Note: the PDK is modified. The flow below ran on ASAP7 with modified .lib files, in which the cells' delays, pin capacitances and power were randomly rescaled. The results are therefore not those of the original ASAP7. The other PDK files (.lef, .gds, wire RC) are unchanged.

==> src/rtl/irq_gateway_pkg.sv <==
// Shared definitions for the interrupt gateway: register offsets,
// per-source state encoding and the CLAIM "no interrupt" value.
package irq_gateway_pkg;

    localparam int ID_W = 5;

    localparam logic [3:0] OFF_PENDING  = 4'h0;
    localparam logic [3:0] OFF_TRIGGER  = 4'h4;
    localparam logic [3:0] OFF_CLAIM    = 4'h8;
    localparam logic [3:0] OFF_COMPLETE = 4'hC;

    localparam logic [ID_W-1:0] CLAIM_NONE = '0;

    typedef enum logic [1:0] {
        SRC_IDLE  = 2'd0,
        SRC_PEND  = 2'd1,
        SRC_INSVC = 2'd2
    } src_state_e;

    // A source's state is fully described by its pending and in-service bits.
    function automatic src_state_e src_state(input logic pend, input logic insvc);
        if (insvc) return SRC_INSVC;
        if (pend) return SRC_PEND;
        return SRC_IDLE;
    endfunction

endpackage

==> src/rtl/irq_sync_edge.sv <==
// Per-source input conditioning: optional two-flop synchronizer
// (enabled by IRQ_SYNC_EN) followed by a rising-edge detector.
module irq_sync_edge (
    input  logic clk,
    input  logic rst_n,
    input  logic src,
    output logic level,
    output logic rise
);

`ifdef IRQ_SYNC_EN
    logic [1:0] sync;

    always_ff @(posedge clk) begin
        if (!rst_n) begin
            sync <= '0;
        end else begin
            sync <= {sync[0], src};
        end
    end

    assign level = sync[1];
`else
    assign level = src;
`endif

    logic prev;

    always_ff @(posedge clk) begin
        if (!rst_n) begin
            prev <= 1'b0;
        end else begin
            prev <= level;
        end
    end

    assign rise = level & ~prev;

endmodule

==> src/rtl/irq_gateway.sv <==
// Interrupt gateway: edge/level capture, claim/complete handshake and
// registered MEI outputs. Define IRQ_SYNC_EN to synchronize raw inputs.
module irq_gateway
    import irq_gateway_pkg::*;
#(
    parameter int N_SRC = 6
) (
    input  logic             i_CLK,
    input  logic             i_RSTn,
    input  logic [N_SRC-1:0] i_IRQ_SRC,
    input  logic             i_BUS_EN,
    input  logic             i_BUS_WE,
    input  logic [3:0]       i_BUS_ADDR,
    input  logic [31:0]      i_BUS_WDATA,
    output logic [31:0]      o_BUS_RDATA,
    output logic             o_BUS_ACK,
    output logic [N_SRC-1:0] o_MEI
);

    logic [N_SRC-1:0] lvl;
    logic [N_SRC-1:0] rise;

    for (genvar g = 0; g < N_SRC; g++) begin : g_src
        irq_sync_edge u_sync (
            .clk   (i_CLK),
            .rst_n (i_RSTn),
            .src   (i_IRQ_SRC[g]),
            .level (lvl[g]),
            .rise  (rise[g])
        );
    end

    logic [N_SRC-1:0] pending;
    logic [N_SRC-1:0] in_service;
    logic [N_SRC-1:0] trigger;

    logic [3:0]       off;
    logic             rd;
    logic             wr;
    logic             do_claim;
    logic             do_w1c;
    logic             do_trig;
    logic             do_cmp;
    logic [N_SRC-1:0] cand;
    logic [N_SRC-1:0] claim_oh;
    logic [ID_W-1:0]  claim_id;
    logic [N_SRC-1:0] cmp_oh;
    logic [N_SRC-1:0] set_vec;
    logic [N_SRC-1:0] pend_nxt;
    logic [N_SRC-1:0] insvc_nxt;
    logic [31:0]      rd_val;

    assign off      = i_BUS_ADDR & 4'hC;
    assign rd       = i_BUS_EN & ~i_BUS_WE;
    assign wr       = i_BUS_EN & i_BUS_WE;
    assign do_claim = rd && (off == OFF_CLAIM);
    assign do_w1c   = wr && (off == OFF_PENDING);
    assign do_trig  = wr && (off == OFF_TRIGGER);
    assign do_cmp   = wr && (off == OFF_COMPLETE);
    assign cand     = pending & ~in_service;

    // Scan downwards so the lowest eligible id is the one that sticks.
    always_comb begin
        claim_oh = '0;
        claim_id = CLAIM_NONE;
        for (int i = N_SRC - 1; i >= 0; i--) begin
            if (cand[i]) begin
                claim_oh    = '0;
                claim_oh[i] = 1'b1;
                claim_id    = ID_W'(i + 1);
            end
        end
    end

    always_comb begin
        cmp_oh  = '0;
        set_vec = '0;
        for (int i = 0; i < N_SRC; i++) begin
            cmp_oh[i]  = do_cmp && (i_BUS_WDATA == 32'(i + 1));
            set_vec[i] = trigger[i] ? rise[i] : lvl[i];
        end
    end

    // Clears are applied first so a coincident set always wins.
    always_comb begin
        pend_nxt = pending;
        if (do_claim) pend_nxt = pend_nxt & ~claim_oh;
        if (do_w1c) pend_nxt = pend_nxt & ~(i_BUS_WDATA[N_SRC-1:0] & trigger);
        pend_nxt = pend_nxt | set_vec;

        insvc_nxt = in_service;
        if (do_claim) insvc_nxt = insvc_nxt | claim_oh;
        insvc_nxt = insvc_nxt & ~cmp_oh;
    end

    always_comb begin
        rd_val = '0;
        case (off)
            OFF_PENDING: rd_val = 32'(pending);
            OFF_TRIGGER: rd_val = 32'(trigger);
            OFF_CLAIM:   rd_val = 32'(claim_id);
            default:     rd_val = '0;
        endcase
    end

    always_ff @(posedge i_CLK) begin
        if (!i_RSTn) begin
            pending     <= '0;
            in_service  <= '0;
            trigger     <= '0;
            o_MEI       <= '0;
            o_BUS_ACK   <= 1'b0;
            o_BUS_RDATA <= '0;
        end else begin
            pending     <= pend_nxt;
            in_service  <= insvc_nxt;
            if (do_trig) trigger <= i_BUS_WDATA[N_SRC-1:0];
            o_MEI       <= pending & ~in_service;
            o_BUS_ACK   <= i_BUS_EN;
            o_BUS_RDATA <= rd ? rd_val : '0;
        end
    end

endmodule

==> config.mk <==
export PLATFORM = asap7
export DESIGN_NAME = irq_gateway
export DESIGN_NICKNAME = d
export VERILOG_FILES = /design/src/rtl/irq_gateway_pkg.sv /design/src/rtl/irq_sync_edge.sv /design/src/rtl/irq_gateway.sv
export SDC_FILE = /design/constraint.sdc
export NUM_CORES = 1
export LEC_CHECK = 0
export BC_NLDM_LIB_FILES = /design/modified/asap7sc7p5t_AO_RVT_FF_nldm_211120.lib /design/modified/asap7sc7p5t_INVBUF_RVT_FF_nldm_220122.lib /design/modified/asap7sc7p5t_OA_RVT_FF_nldm_211120.lib /design/modified/asap7sc7p5t_SIMPLE_RVT_FF_nldm_211120.lib /design/modified/asap7sc7p5t_SEQ_RVT_FF_nldm_220123.lib
export BUFFER_PORTS_ARGS = -buffer_cell BUFx4_ASAP7_75t_R
export CAP_MARGIN = 20
export CORE_UTILIZATION = 45
export CORNER = BC
export CTS_CLUSTER_DIAMETER = 25
export CTS_CLUSTER_SIZE = 14
export DETAILED_ROUTE_END_ITERATION = 12
export HOLD_SLACK_MARGIN = 3.0
export PLACE_DENSITY = 0.85
export SYNTH_ARGS = -nofsm -noshare
export SYNTH_HDL_FRONTEND = slang
export SYNTH_HIERARCHICAL = 1
export SYNTH_MINIMUM_KEEP_SIZE = 0
export SYNTH_SLANG_ARGS = --single-unit
==> constraint.sdc <==
# times in ps, capacitances in fF
create_clock -name i_CLK -period 120 [get_ports i_CLK]
set_input_delay 18 -clock i_CLK [delete_from_list [all_inputs] [get_ports i_CLK]]
set_output_delay 18 -clock i_CLK [all_outputs]
set_load 1 [all_outputs]
==> asap7_excerpts/config.mk <==
# From asap7/config.mk (excerpt)
# The design's config.mk overrides what is set with ?=.
export DONT_USE_CELLS          = *x1p*_ASAP7* *xp*_ASAP7*
export DONT_USE_CELLS          += SDF* ICG*
export MIN_ROUTING_LAYER       ?= M2
export MIN_CLK_ROUTING_LAYER   ?= M4
export MAX_ROUTING_LAYER       ?= M7
==> asap7_excerpts/tech.lef <==
# From asap7/lef/asap7_tech_1x_201209.lef (excerpt)
LAYER M1
  TYPE ROUTING ;
  DIRECTION VERTICAL ;
  PITCH 0.036 ;
  WIDTH 0.018 ;
END M1
LAYER M2
  TYPE ROUTING ;
  DIRECTION HORIZONTAL ;
  WIDTH 0.018 ;
  PITCH 0.045 0.036 ;
END M2
LAYER M3
  TYPE ROUTING ;
  DIRECTION VERTICAL ;
  PITCH 0.036 ;
  WIDTH 0.018 ;
END M3
LAYER M4
  TYPE ROUTING ;
  DIRECTION HORIZONTAL ;
  PITCH 0.048 ;
  WIDTH 0.024 ;
END M4
LAYER M5
  TYPE ROUTING ;
  DIRECTION VERTICAL ;
  PITCH 0.048 ;
  WIDTH 0.024 ;
END M5
LAYER M6
  TYPE ROUTING ;
  DIRECTION HORIZONTAL ;
  PITCH 0.064 ;
  WIDTH 0.032 ;
END M6
LAYER M7
  TYPE ROUTING ;
  DIRECTION VERTICAL ;
  PITCH 0.064 ;
  WIDTH 0.032 ;
  TYPE ROUTING ;
  DIRECTION VERTICAL ;
END M7
# From asap7/lef/asap7sc7p5t_28_R_1x_220121a.lef (excerpt)
SITE asap7sc7p5t
  CLASS CORE ;
  SIZE 0.054 BY 0.270 ;
END asap7sc7p5t
==> asap7_excerpts/setRC.tcl <==
# From asap7/setRC.tcl (excerpt)
# Resistance in kohm and capacitance in fF, per um of wire. Final timing uses extracted values instead.
set_layer_rc -layer M2 -resistance 4.62311E-02 -capacitance 1.84542E-01
set_layer_rc -layer M3 -resistance 3.63251E-02 -capacitance 1.53955E-01
set_layer_rc -layer M4 -resistance 2.03083E-02 -capacitance 1.89434E-01
set_layer_rc -layer M5 -resistance 1.93005E-02 -capacitance 1.71593E-01
set_layer_rc -layer M6 -resistance 1.18619E-02 -capacitance 1.76146E-01
set_layer_rc -layer M7 -resistance 1.25311E-02 -capacitance 1.47030E-01
set_wire_rc -signal -resistance 3.23151E-02 -capacitance 1.73323E-01
set_wire_rc -clock -resistance 5.13971E-02 -capacitance 1.44549E-01
==> asap7_excerpts/modified/cells.lib <==
/* modified .lib: these are not the original PDK's values */
/* Excerpt of the modified library that the flow read. Cells: for some kinds of gate, the type with
   the most instances after synthesis (run 1). It also covers part of the worst setup path after
   synthesis (run 1). Delay tables are given for some arcs of that path, cut to the rows and columns
   near its slews and loads. Where several tables fit an arc's edges, the slowest sets its delay;
   tables that set no delay on this path are left out. Further tables are examples, with their first
   few index points only. Units and nominal conditions, the same in each file, are given once. Other
   cells, attributes and tables are omitted. */
/* /design/modified/asap7sc7p5t_AO_RVT_FF_nldm_211120.lib (modified) */
library (asap7sc7p5t_AO_RVT_FF_nldm_211120) {
  delay_model : table_lookup;
  capacitive_load_unit (1,ff);
  leakage_power_unit : "1pW";
  time_unit : "1ps";
  voltage_unit : "1V";
  nom_voltage : 0.77;
  lu_table_template (delay_template_7x7_x1) {
    variable_1 : input_net_transition;
    variable_2 : total_output_net_capacitance;
  }
  cell (AO21x1_ASAP7_75t_R) {
    area : 0.08748;
    leakage_power () {
      value : 37.7269;
    }
    pin (Y) {
      direction : output;
      function : "(A1 * A2) + (B)";
    }
    pin (A1) {
      direction : input;
      capacitance : 0.886611;
    }
    pin (A2) {
      direction : input;
      capacitance : 0.906867;
    }
    pin (B) {
      direction : input;
      capacitance : 0.907282;
    }
  }
  cell (AO22x1_ASAP7_75t_R) {
    area : 0.13122;
    pin (Y) {
      direction : output;
      function : "(A1 * A2) + (B1 * B2)";
      timing () {
        related_pin : "A2";
        timing_sense : positive_unate;
        timing_type : combinational;
        when : "(A1 * !B1 * B2)";
        cell_fall (delay_template_7x7_x1) {
          index_1 ("5, 10, 20, 40");
          index_2 ("2.88, 5.76, 11.52, 23.04");
          values ( \
            "19.9056, 25.8055, 37.0163, 59.1559", \
            "20.8665, 26.7602, 37.9758, 60.1046", \
            "22.6862, 28.5657, 39.7775, 61.9208", \
            "25.7083, 31.7103, 42.9495, 65.0977" \
          );
        }
      }
    }
    pin (A1) {
      direction : input;
      capacitance : 0.593623;
    }
    pin (A2) {
      direction : input;
      capacitance : 0.645063;
    }
    pin (B1) {
      direction : input;
      capacitance : 0.628465;
    }
    pin (B2) {
      direction : input;
      capacitance : 0.666564;
    }
  }
}
/* /design/modified/asap7sc7p5t_INVBUF_RVT_FF_nldm_220122.lib (modified) */
library (asap7sc7p5t_INVBUF_RVT_FF_nldm_211120) {
  lu_table_template (delay_template_7x7_x1) {
    variable_1 : input_net_transition;
    variable_2 : total_output_net_capacitance;
  }
  power_lut_template (power_template_7x7_x1) {
    variable_1 : input_transition_time;
    variable_2 : total_output_net_capacitance;
  }
  cell (BUFx2_ASAP7_75t_R) {
    area : 0.0729;
    leakage_power () {
      value : 60.0152;
    }
    pin (Y) {
      direction : output;
      function : "A";
      timing () {
        related_pin : "A";
        timing_sense : positive_unate;
        timing_type : combinational;
        cell_rise (delay_template_7x7_x1) {
          index_1 ("5, 10");
          index_2 ("1.44, 2.88");
          values ( \
            "9.75308, 11.5108", \
            "10.925, 12.6782" \
          );
        }
      }
      internal_power () {
        related_pin : "A";
        rise_power (power_template_7x7_x1) {
          index_1 ("5, 10");
          index_2 ("1.44, 2.88");
          values ( \
            "0.153209, 0.160201", \
            "0.148623, 0.154711" \
          );
        }
      }
    }
    pin (A) {
      direction : input;
      capacitance : 0.55396;
    }
  }
  cell (INVx1_ASAP7_75t_R) {
    area : 0.04374;
    leakage_power () {
      value : 15.0035;
    }
    pin (Y) {
      direction : output;
      function : "!A";
      timing () {
        related_pin : "A";
        timing_sense : negative_unate;
        timing_type : combinational;
        cell_fall (delay_template_7x7_x1) {
          index_1 ("5, 10, 20");
          index_2 ("2.88, 5.76");
          values ( \
            "7.00513, 11.8074", \
            "8.18618, 12.9417", \
            "10.3384, 15.2994" \
          );
        }
      }
    }
    pin (A) {
      direction : input;
      capacitance : 0.724739;
    }
  }
}
/* /design/modified/asap7sc7p5t_OA_RVT_FF_nldm_211120.lib (modified) */
library (asap7sc7p5t_OA_RVT_FF_nldm_211120) {
  lu_table_template (delay_template_7x7_x1) {
    variable_1 : input_net_transition;
    variable_2 : total_output_net_capacitance;
  }
  power_lut_template (power_template_7x7_x1) {
    variable_1 : input_transition_time;
    variable_2 : total_output_net_capacitance;
  }
  cell (OA211x2_ASAP7_75t_R) {
    area : 0.11664;
    leakage_power () {
      value : 63.7246;
    }
    pin (Y) {
      direction : output;
      function : "(A1 * B * C) + (A2 * B * C)";
      timing () {
        related_pin : "C";
        timing_sense : positive_unate;
        timing_type : combinational;
        when : "(A1 * !A2 * B)";
        cell_rise (delay_template_7x7_x1) {
          index_1 ("10, 20");
          index_2 ("1.44, 2.88");
          values ( \
            "12.5791, 14.3077", \
            "13.3942, 15.1137" \
          );
        }
      }
      internal_power () {
        related_pin : "C";
        when : "(!A1 * A2 * B)";
        rise_power (power_template_7x7_x1) {
          index_1 ("5, 10, 20");
          index_2 ("1.44, 2.88, 5.76");
          values ( \
            "0.261221, 0.26805, 0.27856", \
            "0.258798, 0.265396, 0.275997", \
            "0.255792, 0.261365, 0.264616" \
          );
        }
      }
    }
    pin (A1) {
      direction : input;
      capacitance : 0.508696;
    }
    pin (A2) {
      direction : input;
      capacitance : 0.536194;
    }
    pin (B) {
      direction : input;
      capacitance : 0.410796;
    }
    pin (C) {
      direction : input;
      capacitance : 0.420425;
    }
  }
}
/* /design/modified/asap7sc7p5t_SIMPLE_RVT_FF_nldm_211120.lib (modified) */
library (asap7sc7p5t_SIMPLE_RVT_FF_nldm_250407) {
  lu_table_template (delay_template_7x7) {
    variable_1 : input_net_transition;
    variable_2 : total_output_net_capacitance;
  }
  cell (AND2x4_ASAP7_75t_R) {
    area : 0.1458;
    cell_leakage_power : 138.915;
    leakage_power () {
      value : 138.915;
    }
    pin (Y) {
      direction : output;
      function : "(A * B)";
      timing () {
        related_pin : "A";
        timing_sense : positive_unate;
        timing_type : combinational;
        cell_rise (delay_template_7x7) {
          index_1 ("5, 10, 20");
          index_2 ("2.88, 5.76, 11.52");
          values ( \
            "9.76978, 11.4937, 14.4694", \
            "10.4423, 12.1666, 15.1437", \
            "11.6164, 13.3509, 16.3494" \
          );
        }
      }
    }
    pin (A) {
      direction : input;
      capacitance : 1.08316;
    }
    pin (B) {
      direction : input;
      capacitance : 1.04381;
    }
  }
  cell (NAND2x1_ASAP7_75t_R) {
    area : 0.08748;
    cell_leakage_power : 56.2276;
    leakage_power () {
      value : 56.2276;
    }
    pin (Y) {
      direction : output;
      function : "(!A) + (!B)";
      timing () {
        related_pin : "B";
        timing_sense : negative_unate;
        timing_type : combinational;
        cell_rise (delay_template_7x7) {
          index_1 ("10, 20");
          index_2 ("0.72, 1.44");
          values ( \
            "7.49172, 9.51973", \
            "9.64435, 12.3264" \
          );
        }
      }
    }
    pin (A) {
      direction : input;
      capacitance : 1.31636;
    }
    pin (B) {
      direction : input;
      capacitance : 1.31827;
    }
  }
  cell (NOR2x1_ASAP7_75t_R) {
    area : 0.08748;
    cell_leakage_power : 22.4777;
    leakage_power () {
      value : 22.4777;
    }
    pin (Y) {
      direction : output;
      function : "(!A * !B)";
      timing () {
        related_pin : "A";
        timing_sense : negative_unate;
        timing_type : combinational;
        cell_rise (delay_template_7x7) {
          index_1 ("5, 10");
          index_2 ("0.72, 1.44, 2.88");
          values ( \
            "5.4229, 6.93272, 9.88574", \
            "6.39697, 7.95498, 10.9228" \
          );
        }
      }
    }
    pin (A) {
      direction : input;
      capacitance : 1.11123;
    }
    pin (B) {
      direction : input;
      capacitance : 1.12627;
    }
  }
  cell (OR4x1_ASAP7_75t_R) {
    area : 0.10206;
    cell_leakage_power : 30.0476;
    leakage_power () {
      value : 30.0476;
    }
    pin (Y) {
      direction : output;
      function : "(A) + (B) + (C) + (D)";
    }
    pin (A) {
      direction : input;
      capacitance : 0.913133;
    }
    pin (B) {
      direction : input;
      capacitance : 0.852967;
    }
    pin (C) {
      direction : input;
      capacitance : 0.851144;
    }
    pin (D) {
      direction : input;
      capacitance : 0.876316;
    }
  }
  cell (OR5x1_ASAP7_75t_R) {
    area : 0.11664;
    pin (Y) {
      direction : output;
      function : "(A) + (B) + (C) + (D) + (E)";
      timing () {
        related_pin : "D";
        timing_sense : positive_unate;
        timing_type : combinational;
        cell_fall (delay_template_7x7) {
          index_1 ("20, 40");
          index_2 ("0.72, 1.44");
          values ( \
            "27.5537, 30.1585", \
            "29.8415, 32.4699" \
          );
        }
      }
    }
    pin (A) {
      direction : input;
      capacitance : 0.788603;
    }
    pin (B) {
      direction : input;
      capacitance : 0.726244;
    }
    pin (C) {
      direction : input;
      capacitance : 0.723459;
    }
    pin (D) {
      direction : input;
      capacitance : 0.724023;
    }
    pin (E) {
      direction : input;
      capacitance : 0.780692;
    }
  }
  cell (TIELOx1_ASAP7_75t_R) {
    area : 0.04374;
    cell_leakage_power : 0.770307;
    leakage_power () {
      value : 0.770307;
    }
    pin (L) {
      direction : output;
      function : "0";
    }
  }
}
/* /design/modified/asap7sc7p5t_SEQ_RVT_FF_nldm_220123.lib (modified) */
library (asap7sc7p5t_SEQ_RVT_FF_nldm_220123) {
  lu_table_template (delay_template_7x7) {
    variable_1 : input_net_transition;
    variable_2 : total_output_net_capacitance;
  }
  power_lut_template (passive_power_template_7x1) {
    variable_1 : input_transition_time;
  }
  cell (DFFHQNx1_ASAP7_75t_R) {
    area : 0.2916;
    leakage_power () {
      value : 57.2652;
    }
    pin (QN) {
      direction : output;
      function : "IQN";
      timing () {
        related_pin : "CLK";
        timing_sense : non_unate;
        timing_type : rising_edge;
        cell_rise (delay_template_7x7) {
          index_1 ("5, 10");
          index_2 ("1.44, 2.88");
          values ( \
            "26.7021, 30.6237", \
            "27.8059, 31.732" \
          );
        }
      }
    }
    pin (CLK) {
      direction : input;
      capacitance : 0.699493;
      internal_power () {
        when : "(!D * !QN)";
        fall_power (passive_power_template_7x1) {
          index_1 ("5, 10");
          values ( \
            "0.576651, 0.571996" \
          );
        }
      }
    }
    pin (D) {
      direction : input;
      capacitance : 0.832609;
    }
    ff (IQN,IQNN) {
      clocked_on : "CLK";
      next_state : "!D";
    }
  }
}
(results with the modified .lib)
## The excerpt's cells in the synthesized netlist (run 1)

Instances and area:

| cell type | count | area of all instances (µm²) |
|---|---|---|
| DFFHQNx1 | 37 | 10.789 |
| BUFx2 | 37 | 2.697 |
| INVx1 | 35 | 1.531 |
| OA211x2 | 23 | 2.683 |
| NAND2x1 | 20 | 1.750 |
| AND2x4 | 12 | 1.750 |
| OR4x1 | 12 | 1.225 |
| AO21x1 | 7 | 0.612 |
| OR5x1 | 4 | 0.467 |
| AO22x1 | 2 | 0.262 |
| NOR2x1 | 2 | 0.175 |
| TIELOx1 | 1 | 0.044 |
| other types (15) | 56 | 5.526 |
| total | 248 | 29.510 |

## Cell delays on the worst setup path before layout (run 1)

No wires, ideal clock.

- Kind: register to register
- Launch clock arrival: 0.0 ps

Arcs:

| cell type | pins | edge in and out | input transition (ps) | load (fF) | arc delay (ps) |
|---|---|---|---|---|---|
| DFFHQNx1 | CLK->QN | rise->rise | 0.0 | 2.24 | 27.8 |
| INVx1 | A->Y | rise->fall | 15.9 | 3.92 | 11.2 |
| AO22x1 | A2->Y | fall->fall | 15.9 | 6.29 | 28.9 |
| OR5x1 | D->Y | fall->fall | 28.5 | 1.32 | 30.7 |
| NAND2x1 | B->Y | fall->rise | 12.1 | 0.42 | 7.0 |
| OA211x2 | C->Y | rise->rise | 11.4 | 0.83 | 12.0 |

- Arrival: 117.6 ps
- Data required time: 109.3 ps
- Setup slack: -8.3 ps

(results with the modified .lib)
==> metrics.txt, run 1 <==
run status completed; largest net degree at the start of global routing 21; Global Route Usage Sum 7.488%; fin crit period approximately 120 ps; final setup vio count 0; adder-cell share of the synthesized area 0%; final wirelength between 500 and 600 um; detailed placer's ending HPWL just over 500 um; fin cells 397; area grow syn2layout 33.15%; Max Root-Sink Buffers 2; vias per cell between 5 and 6; num rows 29; post-CTS sizing 0; Hold Violations, Final 0; period utilization 98.14%; RSZ-0062 raised after global routing no; DR WL/cell 1.506 um; Slew Viols, Final 0; ys flop type DFFHQNx1; DP Cell Count around 380; # nets final 384; DIE WIDTH between 10 and 15 um; htree depth 2; Req. time, crit path ~150 ps; Die Y-Extent between 10 and 15 um; Hold WC Path Type input pin to flop; dpl ws -7.522 ps; Unique masters post-synth 27; diode count 0; Reg clk slew, reported paths 26 ps; pwr/cell area 22,420 mW/mm^2; fin util 62.37%; Slew Limit Headroom between 90% and 100%; Setup crit start kind flop; Synth area leaders DFFHQNx1, BUFx2, OA211x2; combinational power share 25.7%; Layout fillers between 300 and 400; number of synthesis warnings 38; switching fraction of total power between 30% and 40%; cell taking the most area after synthesis DFFHQNx1; Max Clk Rate 8.491 GHz; Post-route DRC 0; Setup Crit Path Kind flop to flop; worst-path maximum fanout 8; largest family of logic cells by synthesized area simple AND/OR/NAND/NOR gates; Inserted Clock Buffers 5; Overflow after GRT 0; Setup Skew 3.373 ps; register area share after synthesis a little over a third; clock network fraction of total power between 20 and 30%; worst-margin pin slew roughly 29 ps; vias in the first global route between 2,000 and 2,500; Synth top cells by count BUFx2, DFFHQNx1, INVx1, OA211x2, NAND2x1; flops & latches, synth 37; Initial Util ~47%; crit path DAT 143 ps; die area 101.9 um^2; worst hold slack 4.403 ps; Mapped Area slightly below 30 um^2; crit end category flop; CTS Root Cell BUFx2; RD Place Congestion 0.5497; DRT antenna net count 0; via count of the routed design 2,344; area of the multi-input gates roughly 14 um^2; maxcap violations 0; Core ar. 63.00 um^2; XOR/XNOR Fraction of Synth Area 0%; storage element area between 10 and 15 um^2; Avg Synthesized Cell Area about 0.12 um^2; Static Leak 15.08 nW; Worst VDD drop 0.006887 V; sw power between 0.3 and 0.4 mW; Synth top area share a little over a third; CTS tree built; post-synthesis compound-gate area fraction 19.96%; Initial DRC Count between 50 and 60; Internal Power approximately 0.55 mW; quantity of I/O buffers inserted on ports 56; Post-synth ARST share 0%; first-pass GRT wire length approximately 970 um; Worst Slack Setup Final about 2.2 ps; Worst-Skew Late Latency ~31 ps; Mapped Cells ~250; DRT Pass-1 Iters 4; I/O Pins 85; TritonCTS Sinks 37; sequential power share 44.8%; simple-gate portion of the synthesized area ~29%; share of layout cells above drive strength 1 about half
-- worst paths after layout --
check,startpoint,endpoint,slack [ps],cells past startpoint
min,i_RSTn,pending[3]$_SDFF_PN0_,4,2
max,pending[1]$_SDFF_PN0_,in_service[5]$_SDFF_PN0_,2,5
max reg2reg,pending[1]$_SDFF_PN0_,in_service[5]$_SDFF_PN0_,2,5
min reg2reg,pending[3]$_SDFF_PN0_,o_MEI[3]$_SDFF_PN0_,33,2
-- state kept, by name (all words and copies together), names as in the netlist --
| signal | count |
|---|---|
| trigger | 6 |
| in_service | 6 |
| o_BUS_RDATA | 6 |
| o_BUS_ACK | 1 |
| g_src.u_sync/prev | 6 |
| o_MEI | 6 |
| pending | 6 |
-- power groups by stage --
stage	logic (mW)	clock network (mW)	registers, mW
floorplan	0.142	0	0.411
CTS	0.225	0.261	0.395
global route	0.236	0.278	0.396
finish	0.226	0.260	0.395
global placement	0.213	0	0.409
detailed placement	0.216	0	0.410
-- per-stage QoR --
step | cell area, um^2 | setup TNS, ps | power [mW]
6_report | 39.29 | 0 | 0.8811
5_1_grt | 39.29 | 0 | 0.9107
4_1_cts | 39.29 | 0 | 0.8813
3_5_place_dp | 37.72 | -26.95 | 0.6259
3_3_place_gp | 37.72 | -20.91 | 0.6229
2_1_floorplan | 30.68 | 0 | 0.5529
-- logic make-up after synthesis --
group,after synthesis
simple gates,83
compound gates,53
other cells,1
flops,37
buf+inv,74
-- critical path, stage by stage (launching register included) --
cell and delay [ps]:
DFFHQNx1 32, INVx2 5, AO22x2 23, OR5x1 30
NAND2x1 8, OA211x2 12
-- cell usage in the layout, fill, tap and decap left out, types with 3 or more instances in the layout --
| cell type | netlist | layout |
|---|---|---|
| TIELOx1 | 1 | 26 |
| BUFx3 | 0 | 26 |
| OR5x1 | 4 | 4 |
| BUFx2 | 37 | 17 |
| INVx2 | 1 | 4 |
| OA21x2 | 12 | 12 |
| BUFx4 | 0 | 56 |
| OA211x2 | 23 | 23 |
| OR4x1 | 12 | 12 |
| AND2x4 | 12 | 12 |
| OR3x1 | 9 | 9 |
| AND3x1 | 9 | 9 |
| AND2x2 | 9 | 9 |
| INVx1 | 35 | 32 |
| AOI21x1 | 3 | 3 |
| AO21x1 | 7 | 7 |
| DFFHQNx1 | 37 | 37 |
| NAND2x1 | 20 | 20 |
| OAI21x1 | 3 | 3 |
-- layer usage --
layer  global-route usage, %  wire [um]  vias up  share of wire, %
M3                     14.10        269      164                45
M2                     14.90        198     1160                33
M5                     4.691         58        0               9.7
M4                     3.285         72       51                12
M1                         -          -      969                 -
M6                         0          0        0                 0
M7                         0          0        -                 0
-- timing repair --
| action | 4_1_cts | 5_1_grt |
|---|---|---|
| pin swaps | 0 | 1 |
| hold buffers | 12 | 0 |
| setup buffers | 1 | 0 |
| endpoints found under the hold margin | 13 | 0 |
| setup endpoints to repair | 1 | 1 |
-- final cells by class --
type / instances / area share [%]
inverters: 37 / 4.378
tie cells: 26 / 2.894
flip-flops and latches: 37 / 27.46
repair buffers: 95 / 22.93
clock inverters: 3 / 0.6308
well taps: 58 / 4.304
clock buffers: 5 / 0.9276
multi-input cells: 136 / 36.47
No activity file was read; power rests on OpenSTA's default activity.
==> inputs of run 2 (changes only) <==
--- a/config.mk
+++ b/config.mk
@@ -20,3 +20,4 @@
 export SYNTH_HIERARCHICAL = 1
 export SYNTH_MINIMUM_KEEP_SIZE = 0
 export SYNTH_SLANG_ARGS = --single-unit
+export TNS_END_PERCENT = 10
==> constraint.sdc (replaced) <==
# times in ps, capacitances in fF
create_clock -name i_CLK -period 120 [get_ports i_CLK]
set_input_delay 24 -clock i_CLK [delete_from_list [all_inputs] [get_ports i_CLK]]
set_output_delay 24 -clock i_CLK [all_outputs]
set_load 1 [all_outputs]
(results with the modified .lib)
==> run 2 against run 1 <==
  * Critical path depth unchanged
  * Final cell count down 3.0%
  * Worst setup slack worse by 0.34 ps
  * Non-clock buffer count down 11
  * Combinational power down 3%
  * Sequential power about the same
  * Sequential cell count unchanged
  * Clock skew down 0.13 ps
  * Count of clock-buffer cells in the layout unchanged
  * Global-route usage down 0.18 points
  * First-iteration DRC count down 51%
  * Power down 4.8%
  * Critical endpoint unchanged
==> metrics.txt, run 2 (synthesis results as in run 1) <==
Initial Util about 47%; Overflow after GRT 0; period utilization between 90% and 100%; DRT Pass-1 Iters 2; fin util 60.89%; Global Route Usage Sum approximately 7.3%; final setup vio count 0; hold path start i_IRQ_SRC[0]; Die Y-Extent about 10 um; RSZ-0062 raised after global routing no; Tot Pwr roughly 0.84 mW; worst-margin pin slew about 29 ps; Slew Limit Headroom approximately 90%; fin crit period between 100 and 150 ps; htree depth 2; vias per cell around 5.9; die area just over 100 um^2; DIE WIDTH ~10 um; worst hold slack about 5.2 ps; # nets final between 300 and 400; most frequent cells in the layout BUFx4, DFFHQNx1, INVx1; setup tns final 0 ps; DR WL/cell between 1.5 and 2 um; vias in the first global route about 2,200; largest net degree at the start of global routing 21; detailed placer's ending HPWL 505.4 um; Setup crit start kind flop; CTS Root Cell BUFx2; Inserted Clock Buffers 5; share of layout cells above drive strength 1 a little under half; RR Startpoint pending[1]$_SDFF_PN0_; quantity of I/O buffers inserted on ports 56; CTS tree built; crit path DAT ~140 ps; Initial DRC Count 27; Worst VDD drop a little over 0.007 V; I/O Pins between 80 and 90; num rows 29; RD Place Congestion around 0.54; DRT antenna net count 0; most common cell after layout, fill and taps aside BUFx4; Worst Slack Setup Final approximately 1.9 ps; Max Root-Sink Buffers 2; Hold WC Path Type input pin to flop; Layout fillers around 340; area grow syn2layout 29.99%; worst-path maximum fanout 8; Hold Violations, Final 0; via count of the routed design approximately 2,300; Core ar. approximately 63 um^2; TritonCTS Sinks 37; diode count 0; maxcap violations 0; crit end category flop; post-CTS sizing 0; first-pass GRT wire length between 900 and 1000 um; Post-route DRC 0; Max Clk Rate 8.467 GHz; run status completed; Slew Viols, Final 0; Req. time, crit path between 100 and 150 ps; final wirelength 591 um; Reg clk slew, reported paths between 20 and 25 ps; Setup Crit Path Kind flop to flop; pwr/cell area 21,870 mW/mm^2; Setup Skew around 3.2 ps; Setup crit start pending[1]$_SDFF_PN0_; Worst-Skew Late Latency 30 ps; dpl ws -12.95 ps; Static Leak ~15 nW
run 2: cell count changes in the layout (fill, tap and decap cells not counted), sizes merged:
cell and delta:
BUF -11, INV -1
run 2: where the power goes:
part	internal [mW]	switching, mW
registers	0.382	0.0138
clock network	0.0435	0.181
logic	0.112	0.108
run 2: area by class of cell:
cell class              count  area (um^2)  area share (%)
inverters                  37        1.720           4.485
clock buffers               5       0.3645          0.9502
flip-flops and latches     37        10.79           28.13
well taps                  58        1.691           4.409
repair buffers             84        8.223           21.44
clock inverters             2       0.1021          0.2661
multi-input cells         136        14.33           37.36
tie cells                  26        1.137           2.965
run 2: worst paths after layout:
| path | end | slack (ps) | cells past startpoint |
|---|---|---|---|
| setup / recovery | in_service[5]$_SDFF_PN0_ | 2 | 5 |
| hold / removal | g_src[0].u_sync/prev$_SDFF_PN0_ | 5 | 2 |
| setup reg to reg | in_service[5]$_SDFF_PN0_ | 2 | 5 |
| hold reg to reg | o_MEI[5]$_SDFF_PN0_ | 32 | 1 |
run 2: timing repair:
action / in CTS / in global routing
hold buffers: 0 / 0
setup buffers: 1 / 0
setup endpoints to repair: 1 / 0
run 2: metal layers:
| metal | track usage [%] | vias to the layer above | wire length [um] |
|---|---|---|---|
| M2 | 14.08 | 1118 | 192 |
| M4 | 3.609 | 52 | 74 |
| M1 | - | 946 | - |
| M7 | 0 | - | 0 |
| M3 | 14.04 | 162 | 265 |
| M6 | 0 | 0 | 0 |
| M5 | 4.311 | 0 | 58 |
run 2: metrics by stage:
stage	cells	area (um^2)
final	385	38.36
after global routing	385	38.36
after CTS	385	38.36
after detailed placement	377	37.81
after global placement	377	37.81
after floorplan	273	30.68
run 2: worst max-delay path, cell delays in order (launching register included):
cell	delay, ps
DFFHQNx1	32
INVx2	5
AO22x2	23
OR5x1	30
NAND2x1	8
OA211x2	12
==> inputs of run 3 (changes only) <==
--- a/config.mk
+++ b/config.mk
@@ -8,13 +8,14 @@
 export BC_NLDM_LIB_FILES = /design/modified/asap7sc7p5t_AO_RVT_FF_nldm_211120.lib /design/modified/asap7sc7p5t_INVBUF_RVT_FF_nldm_220122.lib /design/modified/asap7sc7p5t_OA_RVT_FF_nldm_211120.lib /design/modified/asap7sc7p5t_SIMPLE_RVT_FF_nldm_211120.lib /design/modified/asap7sc7p5t_SEQ_RVT_FF_nldm_220123.lib
 export BUFFER_PORTS_ARGS = -buffer_cell BUFx4_ASAP7_75t_R
 export CAP_MARGIN = 20
+export CORE_ASPECT_RATIO = 1.2
 export CORE_UTILIZATION = 45
 export CORNER = BC
 export CTS_CLUSTER_DIAMETER = 25
 export CTS_CLUSTER_SIZE = 14
 export DETAILED_ROUTE_END_ITERATION = 12
 export HOLD_SLACK_MARGIN = 3.0
-export PLACE_DENSITY = 0.85
+export PLACE_DENSITY = 0.82
 export SYNTH_ARGS = -nofsm -noshare
 export SYNTH_HDL_FRONTEND = slang
 export SYNTH_HIERARCHICAL = 1
==> constraint.sdc (replaced) <==
# times in ps, capacitances in fF
create_clock -name i_CLK -period 150 [get_ports i_CLK]
set_input_delay 30 -clock i_CLK [delete_from_list [all_inputs] [get_ports i_CLK]]
set_output_delay 30 -clock i_CLK [all_outputs]
set_load 1 [all_outputs]
(results with the modified .lib)
==> run 3 against run 2 <==
  * Core utilization fell by 3.4 points
  * First-iteration DRC count rose by 52%
  * Worst setup slack improved by 12 ps
  * Worst hold slack improved by 6.3 ps
  * Clock skew fell by 0.50 ps
  * Combinational power fell by 28%
  * Sequential power fell by 19%
  * Die area rose by 0.14%
  * Fmax fell by 13%
  * Critical path type unchanged
==> metrics.txt, run 3 (synthesis results as in run 1) <==
run status completed; Overflow after GRT 0; Worst-Skew Late Latency approximately 30 ps; Global Route Usage Sum 6.980%; Setup Crit Path Kind flop to flop; post-CTS sizing 0; largest net degree at the start of global routing 31; sequential power share approximately half; Layout fillers about 350; fin crit period about 140 ps; Post-CTS Hold Fix Bufs 0; Hold Violations, Final 0; num rows 32; switching fraction of total power approximately 36%; Initial DRC Count approximately 40; crit end category flop; Core ar. approximately 63 um^2; Setup crit start pending[2]$_SDFF_PN0_; Post-route DRC 0; final setup vio count 0; DR WL M3 between 200 and 300 um; hold path start i_IRQ_SRC[0]; setup tns final 0 ps; Reg clk slew, reported paths 23 ps; pwr/cell area 17,990 mW/mm^2; DR WL M4 approximately 58 um; worst-path maximum fanout 8; htree depth 2; Post-CTS Setup Inserts 0; Die Y-Extent 10.87 um; wl on M2 approximately 180 um; diode count 0; first-pass GRT wire length 921 um; vias per cell between 5 and 6; Max Clk Rate around 7.4 GHz; storage element area ~11 um^2; Tot Pwr ~0.66 mW; Setup Skew about 2.7 ps; DIE WIDTH approximately 9.4 um; area of the multi-input gates between 10 and 15 um^2; Static Leak roughly 13 nW; Inserted Clock Buffers 5; DRT Pass-1 Iters 3; clock network fraction of total power roughly 28%; CTS tree built; quantity of I/O buffers inserted on ports 56; detailed placer's ending HPWL roughly 460 um; Worst VDD drop between 0.005 and 0.006 V; Hold WC Path Type input pin to flop; DRT antenna net count 0; via count of the routed design 2,190; DR WL/cell approximately 1.5 um; RD Place Congestion slightly above 0.5; final wirelength about 560 um; Initial Util between 40% and 50%; worst-margin pin slew between 40 and 50 ps; Slew Viols, Final 0; Setup crit start kind flop; most common cell after layout, fill and taps aside BUFx4; sw power ~0.24 mW; area grow syn2layout 23.72%; maxcap violations 0; I/O Pins 85; combinational power share between 20% and 30%; share of layout cells above drive strength 1 between 40% and 50%; most frequent cells in the layout BUFx4, INVx1, DFFHQNx1; TritonCTS Sinks 37; vias in the first global route approximately 2,200; CTS Root Cell BUFx2; crit path DAT about 160 ps; Internal Power 0.4186 mW; Req. time, crit path 174 ps; die area ~100 um^2; worst hold slack between 10 and 15 ps; RR Startpoint pending[2]$_SDFF_PN0_; Max Root-Sink Buffers 2; Slew Limit Headroom 86.89%; RSZ-0062 raised after global routing no; # nets final 351; period utilization between 90% and 100%
## run 3: final timing paths
path / cells after the start / slack (ps) / endpoint
max reg2reg: 5 / 14 / in_service[5]$_SDFF_PN0_
min reg2reg: 1 / 31 / o_MEI[2]$_SDFF_PN0_
min: 2 / 11 / g_src[0].u_sync/prev$_SDFF_PN0_
max: 5 / 14 / in_service[5]$_SDFF_PN0_
## run 3: per-stage QoR
| step | setup WS [ps] | util (%) | area, um^2 | instances |
|---|---|---|---|---|
| after global placement | 7.862 | 56.76 | 36.01 | 362 |
| after CTS | 16.27 | 57.54 | 36.51 | 370 |
| after detailed placement | 7.047 | 56.76 | 36.01 | 362 |
| after floorplan | 21.72 | - | 30.60 | 273 |
| after global routing | 12.39 | 57.54 | 36.51 | 370 |
| final | 14.24 | 57.54 | 36.51 | 370 |
## run 3: cell type report
cell class / instances / area share (%)
clock buffers: 5 / 0.9984
clock inverters: 3 / 0.3594
flip-flops and latches: 37 / 29.55
multi-input cells: 136 / 39.18
inverters: 37 / 4.593
tie cells: 26 / 3.115
well taps: 64 / 5.112
repair buffers: 62 / 17.09
## run 3: power groups by stage
stage | clock network, mW | registers [mW] | logic (mW)
after floorplan | 0 | 0.328 | 0.112
after global placement | 0 | 0.329 | 0.154
after detailed placement | 0 | 0.330 | 0.156
after CTS | 0.184 | 0.318 | 0.157
after global routing | 0.195 | 0.319 | 0.164
final | 0.182 | 0.318 | 0.157
## run 3: worst max-delay path, stage by stage, from the launching register on
cell and delay [ps]:
DFFHQNx1 33, INVx1 11, AO22x1 31, OR5x1 32, NAND2x1 8, OA211x2 12
## run 3: layer usage
layer | track usage [%] | share of wire, %
M7 | 0 | 0
M6 | 0 | 0
M5 | 4.582 | 9.0
M4 | 2.657 | 10
M3 | 13.92 | 47
M2 | 13.06 | 33
